File: src/rtl/nios2_oci_dct_pkg.sv
// Shared types and defaults for the OCI debug-trace (DCT) capture monitor.
package nios2_oci_dct_pkg;

  typedef enum logic [1:0] {
    ST_CAPTURE = 2'd0,
    ST_DRAIN   = 2'd1,
    ST_DONE    = 2'd2
  } dct_state_e;

  localparam int DCT_DATA_W = 30;
  localparam int DCT_CNT_W  = 4;
  localparam int DCT_DEPTH  = 16;
  localparam int DCT_OVF_W  = 8;

  // One buffer entry carries {count, word}.
  function automatic int dct_entry_w(input int data_w, input int cnt_w);
    return data_w + cnt_w;
  endfunction

endpackage

File: src/rtl/nios2_oci_dct_fifo.sv
// First-word-fall-through capture buffer: storage, wrapping pointers, occupancy.
module nios2_oci_dct_fifo #(
  parameter int W     = 34,
  parameter int DEPTH = 16
) (
  input  logic                       clk,
  input  logic                       reset,
  input  logic                       wr_en,
  input  logic [W-1:0]               wr_data,
  input  logic                       rd_en,
  output logic [W-1:0]               rd_data,
  output logic [$clog2(DEPTH):0]     level,
  output logic                       full,
  output logic                       empty
);

  localparam int AW = $clog2(DEPTH);
  localparam int LW = AW + 1;

  logic [W-1:0]  mem [DEPTH];
  logic [AW-1:0] wr_ptr, rd_ptr;
  logic          wr_ok, rd_ok;

  assign full  = (level == LW'(DEPTH));
  assign empty = (level == LW'(0));

  // A full buffer still takes a write when the head leaves in the same cycle.
  assign wr_ok = wr_en & (~full | rd_en);
  assign rd_ok = rd_en & ~empty;

  assign rd_data = mem[rd_ptr];

  // Storage is deliberately left out of reset.
  always_ff @(posedge clk) begin
    if (wr_ok) mem[wr_ptr] <= wr_data;
  end

  always_ff @(posedge clk or posedge reset) begin
    if (reset) begin
      wr_ptr <= '0;
      rd_ptr <= '0;
      level  <= '0;
    end else begin
      if (wr_ok) wr_ptr <= wr_ptr + AW'(1);
      if (rd_ok) rd_ptr <= rd_ptr + AW'(1);
      case ({wr_ok, rd_ok})
        2'b10:   level <= level + LW'(1);
        2'b01:   level <= level - LW'(1);
        default: level <= level;
      endcase
    end
  end

endmodule

File: src/rtl/nios2_oci_dct_monitor.sv
// DCT capture monitor: CAPTURE/DRAIN/DONE control, drop counter, optional
// count-sequence checker enabled by DCT_MON_SEQ_CHECK_EN.
module nios2_oci_dct_monitor
  import nios2_oci_dct_pkg::*;
#(
  parameter int DATA_W = DCT_DATA_W,
  parameter int CNT_W  = DCT_CNT_W,
  parameter int DEPTH  = DCT_DEPTH,
  parameter int OVF_W  = DCT_OVF_W
) (
  input  logic                          clk,
  input  logic                          reset,
  input  logic [DATA_W-1:0]             dct_buffer,
  input  logic [CNT_W-1:0]              dct_count,
  input  logic                          dct_valid,
  input  logic                          test_ending,
  input  logic                          test_has_ended,
  output logic [CNT_W+DATA_W-1:0]       rd_data,
  output logic                          rd_valid,
  input  logic                          rd_ready,
  output logic [$clog2(DEPTH):0]        level,
  output logic [OVF_W-1:0]              overflow_cnt,
  output logic                          done,
  output logic                          seq_error
);

  localparam int EW = dct_entry_w(DATA_W, CNT_W);
  localparam int LW = $clog2(DEPTH) + 1;

  dct_state_e state, state_nxt;
  logic       full, empty;
  logic       cap_en, rd_fire, wr_en, drop;

  // Any stop request in the current cycle already blocks the capture.
  assign cap_en  = (state == ST_CAPTURE) & ~test_ending & ~test_has_ended;
  assign rd_valid = (state != ST_DONE) & ~empty;
  assign rd_fire = rd_valid & rd_ready;
  assign wr_en   = cap_en & dct_valid & (~full | rd_fire);
  assign drop    = cap_en & dct_valid & full & ~rd_fire;

  nios2_oci_dct_fifo #(
    .W     (EW),
    .DEPTH (DEPTH)
  ) u_fifo (
    .clk     (clk),
    .reset   (reset),
    .wr_en   (wr_en),
    .wr_data ({dct_count, dct_buffer}),
    .rd_en   (rd_fire),
    .rd_data (rd_data),
    .level   (level),
    .full    (full),
    .empty   (empty)
  );

  always_comb begin
    state_nxt = state;
    if (test_has_ended) begin
      state_nxt = ST_DONE;
    end else begin
      case (state)
        ST_CAPTURE: if (test_ending) state_nxt = ST_DRAIN;
        // Empty on entry, or the last entry leaves this cycle.
        ST_DRAIN:   if (empty || (rd_fire && level == LW'(1))) state_nxt = ST_DONE;
        default:    state_nxt = ST_DONE;
      endcase
    end
  end

  always_ff @(posedge clk or posedge reset) begin
    if (reset) begin
      state        <= ST_CAPTURE;
      done         <= 1'b0;
      overflow_cnt <= '0;
    end else begin
      state <= state_nxt;
      done  <= (state_nxt == ST_DONE);
      if (drop && overflow_cnt != {OVF_W{1'b1}})
        overflow_cnt <= overflow_cnt + OVF_W'(1);
    end
  end

`ifdef DCT_MON_SEQ_CHECK_EN
  logic [CNT_W-1:0] ref_cnt;
  logic             ref_vld;
  logic             seq_err_q;

  // Only accepted captures advance the reference; drops are invisible here.
  always_ff @(posedge clk or posedge reset) begin
    if (reset) begin
      ref_cnt   <= '0;
      ref_vld   <= 1'b0;
      seq_err_q <= 1'b0;
    end else if (wr_en) begin
      ref_cnt <= dct_count;
      ref_vld <= 1'b1;
      if (ref_vld && dct_count != ref_cnt + CNT_W'(1)) seq_err_q <= 1'b1;
    end
  end

  assign seq_error = seq_err_q;
`else
  assign seq_error = 1'b0;
`endif

endmodule

File: config.mk
export PLATFORM = asap7
export DESIGN_NAME = nios2_oci_dct_monitor
export DESIGN_NICKNAME = d
export VERILOG_FILES = /design/src/rtl/nios2_oci_dct_pkg.sv /design/src/rtl/nios2_oci_dct_fifo.sv /design/src/rtl/nios2_oci_dct_monitor.sv
export SDC_FILE = /design/constraint.sdc
export NUM_CORES = 1
export LEC_CHECK = 0
export ABC_AREA = 1
export BUFFER_PORTS_ARGS = -buffer_cell BUFx2_ASAP7_75t_R
export CORE_MARGIN = 1
export CORE_UTILIZATION = 55
export CORNER = TC
export CTS_BUF_LIST = BUFx2_ASAP7_75t_R
export CTS_CLUSTER_DIAMETER = 50
export CTS_CLUSTER_SIZE = 14
export DETAILED_ROUTE_END_ITERATION = 8
export PLACE_DENSITY = 0.72
export SKIP_LAST_GASP = 1
export SLEW_MARGIN = 20
export SYNTH_ARGS = -nofsm -noshare
export SYNTH_HDL_FRONTEND = slang
export SYNTH_SLANG_ARGS = --single-unit
File: constraint.sdc
# times in ps, capacitances in fF
create_clock -name clk -period 696 [get_ports clk]
set_input_delay 34.8 -clock clk [delete_from_list [all_inputs] [get_ports clk]]
set_output_delay 34.8 -clock clk [all_outputs]
set_load 2 [all_outputs]
==> impl_metrics.toml, run 1 <==
[run_status]
status = "completed"

[clocking]
cts_resized = 0
tritoncts = "built"
clk_pin_slew_worst_paths_ps = 52
cts_made_buffers = 46
cts_root_buf = "BUFx2"
htree_levels = 2
clkLatencyLatePin_ps = 120
clk_path_buf_depth = 3
cts.sinks = 567

[critical_path]
critPathMaxStageDelay_ps = 84
worstPathArrival_ps = 555
cp_max_fo = 89
reg2reg_slack_ps = 197
r2r-start = "u_fifo.level[0]"
crit_path_start_kind = "flop"
crit_slowest_cell = "DFFASRHQNx1"
cp_top_family = "buffers and inverters"
cp_cell_sequence = "BUFx10, BUFx24, AO21x1, AO21x1, AO21x1, AO21x1, NAND2x1, BUFx2"
worstSetupPathType = "flop to output port"
end_kind = "output port"
required_ps = 661
reg2reg_depth = 9
critPathMostFrequentCell = "AO21x1"
path_buf_inv = 3
rr_endpoint = "u_fifo.mem[1][28]"

[die]
rows = 106
die_w_um = 30.94
io_pins = 90
initial_utilization_pct = 55.69
core-area_um2 = 826.8
die_area_um2 = 957.0
dieHeight_um = 30.94

[sta]
setup_slack_ps = 105.9
fin_crit_sh_pct = 84.78
setup_tns_ps = 0
max_freq_mhz = 1695
clock_skew_ps = 13.55
finalCriticalPeriod_ps = 590.1
final-setup-viol-count = 0
hold_viol = 0
drv_slew = 0
rsz0062_at_grt = "no"
tightest_slew_ps = 284.5
relSlewSlack_pct = 11.10

[cells_and_area]
final_common_cell = "AO21x1"
antenna_cells = 0
area_growth_pct = 2.970
fin_nets = 3634
fin_util_pct = 57.35
drive_gt1_share_pct = 17.05
final_cell_mix = "AO21x1, DFFHQNx1, OAI21x1, BUFx2, INVx1"
design_area_um2 = 474.2

[yosys]
syn_avg_cell_area_um2 = 0.1309
synth_area_um2 = 460.5
ys_ff_latch = 567
ys_warn_count = 1
ys_types = 31
syn_inst = 3517
synth-async-reset-ratio_pct = 4.056
ys_seq_area_share_pct = 36.34
yosys_most_used_dff = "DFFHQNx1"

[power]
leakagePower_nw = 492.0
ir_worst_vdd_uv = 1135
cellPowerDensity_mw_per_mm2 = 2899

[drt]
ant_nets = 0
dr_wl_m4_um = 952
m2_length_mm = 3.589
firstDrtPassIters = 4
drc = 0
vias = 31440
avgViaCountPerCell = 8.127
first_iter_violations = 701
drt_wl_total_mm = 9.733
dr_wl_m3_mm = 5.046
wl_per_cell_um = 2.516

[worst_hold_path]
hold_class = "input pin to flop"
holdPathStages = 6
holdCritStartpoint = "dct_buffer[20]"
hold_end = "u_fifo.mem[9][20]"

[place]
port_buffers = 88
dp_hpwl_mm = 5.546
pre_cts_slack_ps = 199.1
place_area_um2 = 450.2
place_congestion = 0.5466

[global_routing]
grt_pass1_wl_mm = 15.27
grt_max_degree = 163
grt.overflow.total = 0
grt_use_total_pct = 12.07
grt_pass1_vias = 29420

[run]
maxCapViolCount = 0
## sequential cells by signal (all words and copies together), names as in the netlist
register       count
done               1
overflow_cnt       8
state              1
u_fifo.level       5
u_fifo.mem       544
u_fifo.rd_ptr      4
u_fifo.wr_ptr      4
## layout make-up
type | instances | area [um2]
Multi-Input combinational cell | 2290 | 247.4
Clock buffer | 55 | 4.010
Clock inverter | 1 | 0.1166
Tap cell | 266 | 7.757
Tie cell | 24 | 1.050
Inverter | 306 | 13.63
Fill cell | 4125 | 352.7
Sequential cell | 567 | 167.3
Timing Repair Buffer | 359 | 32.83
## stage by stage
step	power, mW	hold WS [ps]	instances
finish	1.375	16.34	3868
global route	1.408	0.5833	3868
CTS	1.375	0.3017	3840
detailed placement	1.021	61.42	3597
global placement	1.021	61.00	3597
floorplan	1.017	50.89	3539
## worst max path at each step
stage | start | end | slack (ps) | depth (start not counted)
final | u_fifo.rd_ptr[0] | rd_data[30] | 106 | 8
after global routing | u_fifo.rd_ptr[0] | rd_data[30] | 97 | 8
after CTS | u_fifo.rd_ptr[0] | rd_data[16] | 121 | 8
after detailed placement | u_fifo.wr_ptr[2] | u_fifo.mem[15][23] | 199 | 5
after global placement | u_fifo.wr_ptr[2] | u_fifo.mem[15][22] | 211 | 5
after floorplan | u_fifo.level[1] | u_fifo.mem[8][10] | 370 | 9
## synthesized netlist by cell type, types with 2 or more instances
library cell     n  share of area (%)
BUFx2          239                3.8
NOR2x1          27               0.51
BUFx6f          24               0.76
NAND3x2          5               0.32
INVx1          303                2.9
BUFx3           60                1.1
NAND2x2        153                4.8
OAI21x1        513                 13
XOR2x2          15               0.52
DFFASRHQNx1     23                1.9
INVx2            3              0.038
AOI21x1          4               0.10
AND2x2           8               0.15
DFFHQNx1       544                 34
BUFx4            8               0.18
NAND2x1        204                3.9
OR3x1           38               0.72
AOI211x1         2              0.076
NAND3x1        279                9.7
AND2x4           4               0.13
BUFx4f           2              0.051
BUFx12f         19                1.1
AO21x1        1019                 19
AND3x1          13               0.25
OA21x2           2              0.044
## worst register-to-register path, delay by kind of cell, from the launching register on
family | cells | stage delay (ps)
buffers and inverters | 2 | 146
AOI/OAI and AO/OA | 1 | 21
DFF | 1 | 90
and+or+nand+nor | 6 | 224
## repair_timing
action | in CTS | in global routing
setup buffers | 0 | 0
endpoints found under the hold margin | 551 | 53
hold buffers | 187 | 11
## routing by layer
layer	GRT usage (%)	share of wire (%)
M5	1.466	1.5
M3	26.19	52
M6	0	0
M2	28.39	37
M7	0	0.010
M4	2.133	9.8
## where the power goes
| part | switching [mW] | total (mW) | internal, mW | leakage [nW] |
|---|---|---|---|---|
| clock | 0.301 | 0.381 | 0.0807 | 3.91 |
| combinational | 0.0354 | 0.0518 | 0.0160 | 367 |
| sequential | 0.000672 | 0.941 | 0.941 | 121 |
## kinds of logic (layout without fill, tap and decap cells)
group	count (synthesis)	after routing	share of synthesized area, %
other cells	2	24	0.01900
compound gates	1541	1541	32.61
xor+xnor	15	15	0.5224
buf+inv	658	721	9.910
simple gates	734	734	20.60
flops	567	567	36.34
Power figures use the tool's default switching activity.
==> inputs of run 2 (changes only) <==
--- a/config.mk
+++ b/config.mk
@@ -5,7 +5,7 @@
 export SDC_FILE = /design/constraint.sdc
 export NUM_CORES = 1
 export LEC_CHECK = 0
-export ABC_AREA = 1
+export ABC_AREA = 0
 export BUFFER_PORTS_ARGS = -buffer_cell BUFx2_ASAP7_75t_R
 export CORE_MARGIN = 1
 export CORE_UTILIZATION = 55
==> constraint.sdc (replaced) <==
# times in ps, capacitances in fF
create_clock -name clk -period 560 [get_ports clk]
set_input_delay 28 -clock clk [delete_from_list [all_inputs] [get_ports clk]]
set_output_delay 28 -clock clk [all_outputs]
set_load 2 [all_outputs]
==> run 2 against run 1 <==
  * The run now ends with negative setup slack unresolved
  * Sequential power is 26% higher
  * Total power is 69% higher
  * Clock power is 23% higher
  * Core utilization is 0.61 points lower
  * Sequential share of layout area is 4.3 points higher
  * Count of clock-buffer cells in the layout is 2 lower
  * Setup slack worse by 120 ps
  * Global-route usage is 2.4 points higher
  * Cell count is 4.6% lower
  * Cell area is 11% lower
  * Die area is 9.8% lower
  * Highest routed layer is now M6
==> impl_metrics.toml, run 2 <==
[die]
dieHeight_um = 29.37
core-area_um2 = 745.1
die_area_um2 = 862.7
initial_utilization_pct = 55.30
rows = 101
io_pins = 90
die_w_um = 29.37

[drt]
first_iter_violations = 951
avgViaCountPerCell = 8.809
wl_per_cell_um = 2.930
drc = 0
firstDrtPassIters = 4
vias = 32520
ant_nets = 0
drt_wl_total_mm = 10.82

[cells_and_area]
reg_top3 = "u_fifo.mem (544), overflow_cnt (8), u_fifo.level (5)"
final_cell_mix = "INVx1, DFFHQNx1, AND4x1, AO21x1, BUFx2"
largest_reg_flops = 544
antenna_cells = 0
area_growth_pct = 2.593
drive_gt1_share_pct = 29.31
fin_nets = 3472
regMostFlops = "u_fifo.mem"
design_area_um2 = 422.8
final_common_cell = "INVx1"

[critical_path]
r2r-start = "state[0]"
worstPathArrival_ps = 550
end_kind = "output port"
crit_start = "u_fifo.rd_ptr[1]"
required_ps = 532
crit_path_start_kind = "flop"
cp_max_fo = 99
reg2reg_slack_ps = 116
critPathCapture = "rd_data[25]"
rr_endpoint = "u_fifo.mem[4][22]"
worstSetupPathType = "flop to output port"
reg2reg_depth = 5

[place]
dp_hpwl_mm = 5.840
pre_cts_slack_ps = 147.9
port_buffers = 88
place_area_um2 = 401.1
place_congestion = 0.5686

[yosys]
synth_largest_area_cell = "DFFHQNx1"
ys_seq_area_share_pct = 40.61
ys_types = 33
synth_area_leaders = "DFFHQNx1, AND4x1, OA211x2, AO21x1, BUFx2"
yosys-top-cells-count = "INVx1, DFFHQNx1, AND4x1"
syn_inst = 3385
synth_area_um2 = 412.1
yosysMostFrequentCell = "INVx1"
synth_top_area_share_pct = 38.49
yosys_most_used_dff = "DFFHQNx1"
ys_warn_count = 1
ys_ff_latch = 567
syn_avg_cell_area_um2 = 0.1217
synth-async-reset-ratio_pct = 4.056

[power]
leakagePower_nw = 405.4
finalPower_mw = 2.330
ir_worst_vdd_uv = 2774
cellPowerDensity_mw_per_mm2 = 5511

[clocking]
htree_levels = 2
clk_path_buf_depth = 3
cts_made_buffers = 46
clk_pin_slew_worst_paths_ps = 51
cts.sinks = 567
cts_root_buf = "BUFx2"
tritoncts = "built"
clkLatencyLatePin_ps = 119

[worst_hold_path]
hold_class = "input pin to flop"

[sta]
final-setup-viol-count = 3
clock_skew_ps = 12.92
tightest_slew_ps = 313.7
fin_hold_ws_ps = 16.12
setup_tns_ps = -31.75
finalCriticalPeriod_ps = 578.0
relSlewSlack_pct = 1.955
fin_crit_sh_pct = 103.2
max_freq_mhz = 1730
hold_viol = 0
setup_slack_ps = -17.97
rsz0062_at_grt = "no"
drv_slew = 0

[run_status]
status = "finished with violations"
violations = "negative setup slack"

[global_routing]
grt_pass1_vias = 28690
grt.overflow.total = 0
grt_max_degree = 174
grt_use_total_pct = 14.50
grt_pass1_wl_mm = 15.98

[run]
maxCapViolCount = 0
run 2: cell count changes after synthesis, moves of 105 or more:
cell,delta
AO21x1,-659
AND4x1,+445
OA21x2,+105
OA211x2,+273
OAI21x1,-510
NAND3x1,-279
NAND2x2,-153
INVx1,+260
AO21x2,+149
BUFx2,+107
run 2: layout make-up:
| class | instances | area, um2 |
|---|---|---|
| Fill cell | 3899 | 322.3 |
| Sequential cell | 567 | 167.3 |
| Timing Repair Buffer | 357 | 30.73 |
| Clock inverter | 2 | 0.1750 |
| Multi-Input combinational cell | 1871 | 187.4 |
| Tap cell | 253 | 7.377 |
| Tie cell | 24 | 1.050 |
| Inverter | 565 | 24.83 |
| Clock buffer | 53 | 3.864 |
run 2: worst min-delay path by stage:
stage / from / to / depth (start not counted)
detailed placement: u_fifo.mem[5][17] / u_fifo.mem[5][17] / 1
CTS: rd_ready / done / 6
global placement: u_fifo.mem[5][17] / u_fifo.mem[5][17] / 1
global route: dct_buffer[18] / u_fifo.mem[7][18] / 6
floorplan: test_ending / state[0] / 2
finish: dct_buffer[18] / u_fifo.mem[7][18] / 6
run 2: kinds of logic (layout without fill, tap and decap cells):
| family | Yosys count | in the layout | synth area share, % |
|---|---|---|---|
| other cells | 2 | 24 | 0.02123 |
| xor+xnor | 14 | 14 | 0.5449 |
| simple gates | 916 | 916 | 21.41 |
| flops | 567 | 567 | 40.61 |
| compound gates | 941 | 941 | 23.49 |
| buf+inv | 945 | 977 | 13.92 |
run 2: metrics by stage:
step / std cells / utilization (%)
2_1_floorplan: 3407 / -
3_3_place_gp: 3430 / 53.82
3_5_place_dp: 3430 / 53.82
4_1_cts: 3666 / 56.14
5_1_grt: 3692 / 56.74
6_report: 3692 / 56.74
run 2: repair_timing:
| item | 4_1_cts | 5_1_grt |
|---|---|---|
| setup buffers | 0 | 2 |
| hold buffers | 181 | 17 |
| resized for setup | 0 | 3 |
| endpoints found under the hold margin | 579 | 17 |
| endpoints found under the setup margin | 0 | 21 |
run 2: worst max-delay path: stages, from the launching register on:
cell and delay (ps):
DFFASRHQNx1 95, BUFx6f 38, OA211x2 110, OR4x1 39
AND3x1 27, BUFx2 28
run 2: routing by layer:
| layer | track usage [%] | share of wire [%] | routed length, um | up-vias |
|---|---|---|---|---|
| M2 | 34.71 | 35 | 3745 | 17840 |
| M4 | 3.202 | 14 | 1508 | 214 |
| M1 | - | - | - | 11780 |
| M7 | 0 | 0 | 0 | - |
| M3 | 30.14 | 49 | 5308 | 2674 |
| M6 | 0 | 0.12 | 13 | 0 |
| M5 | 2.428 | 2.2 | 243 | 8 |
run 2: where the power goes:
part | internal (mW) | leakage (nW) | switching (mW) | total, mW
Sequential | 1.18 | 123 | 0.00987 | 1.19
Combinational | 0.310 | 279 | 0.356 | 0.666
Clock | 0.0973 | 3.82 | 0.372 | 0.469
Total | 1.59 | 405 | 0.738 | 2.33
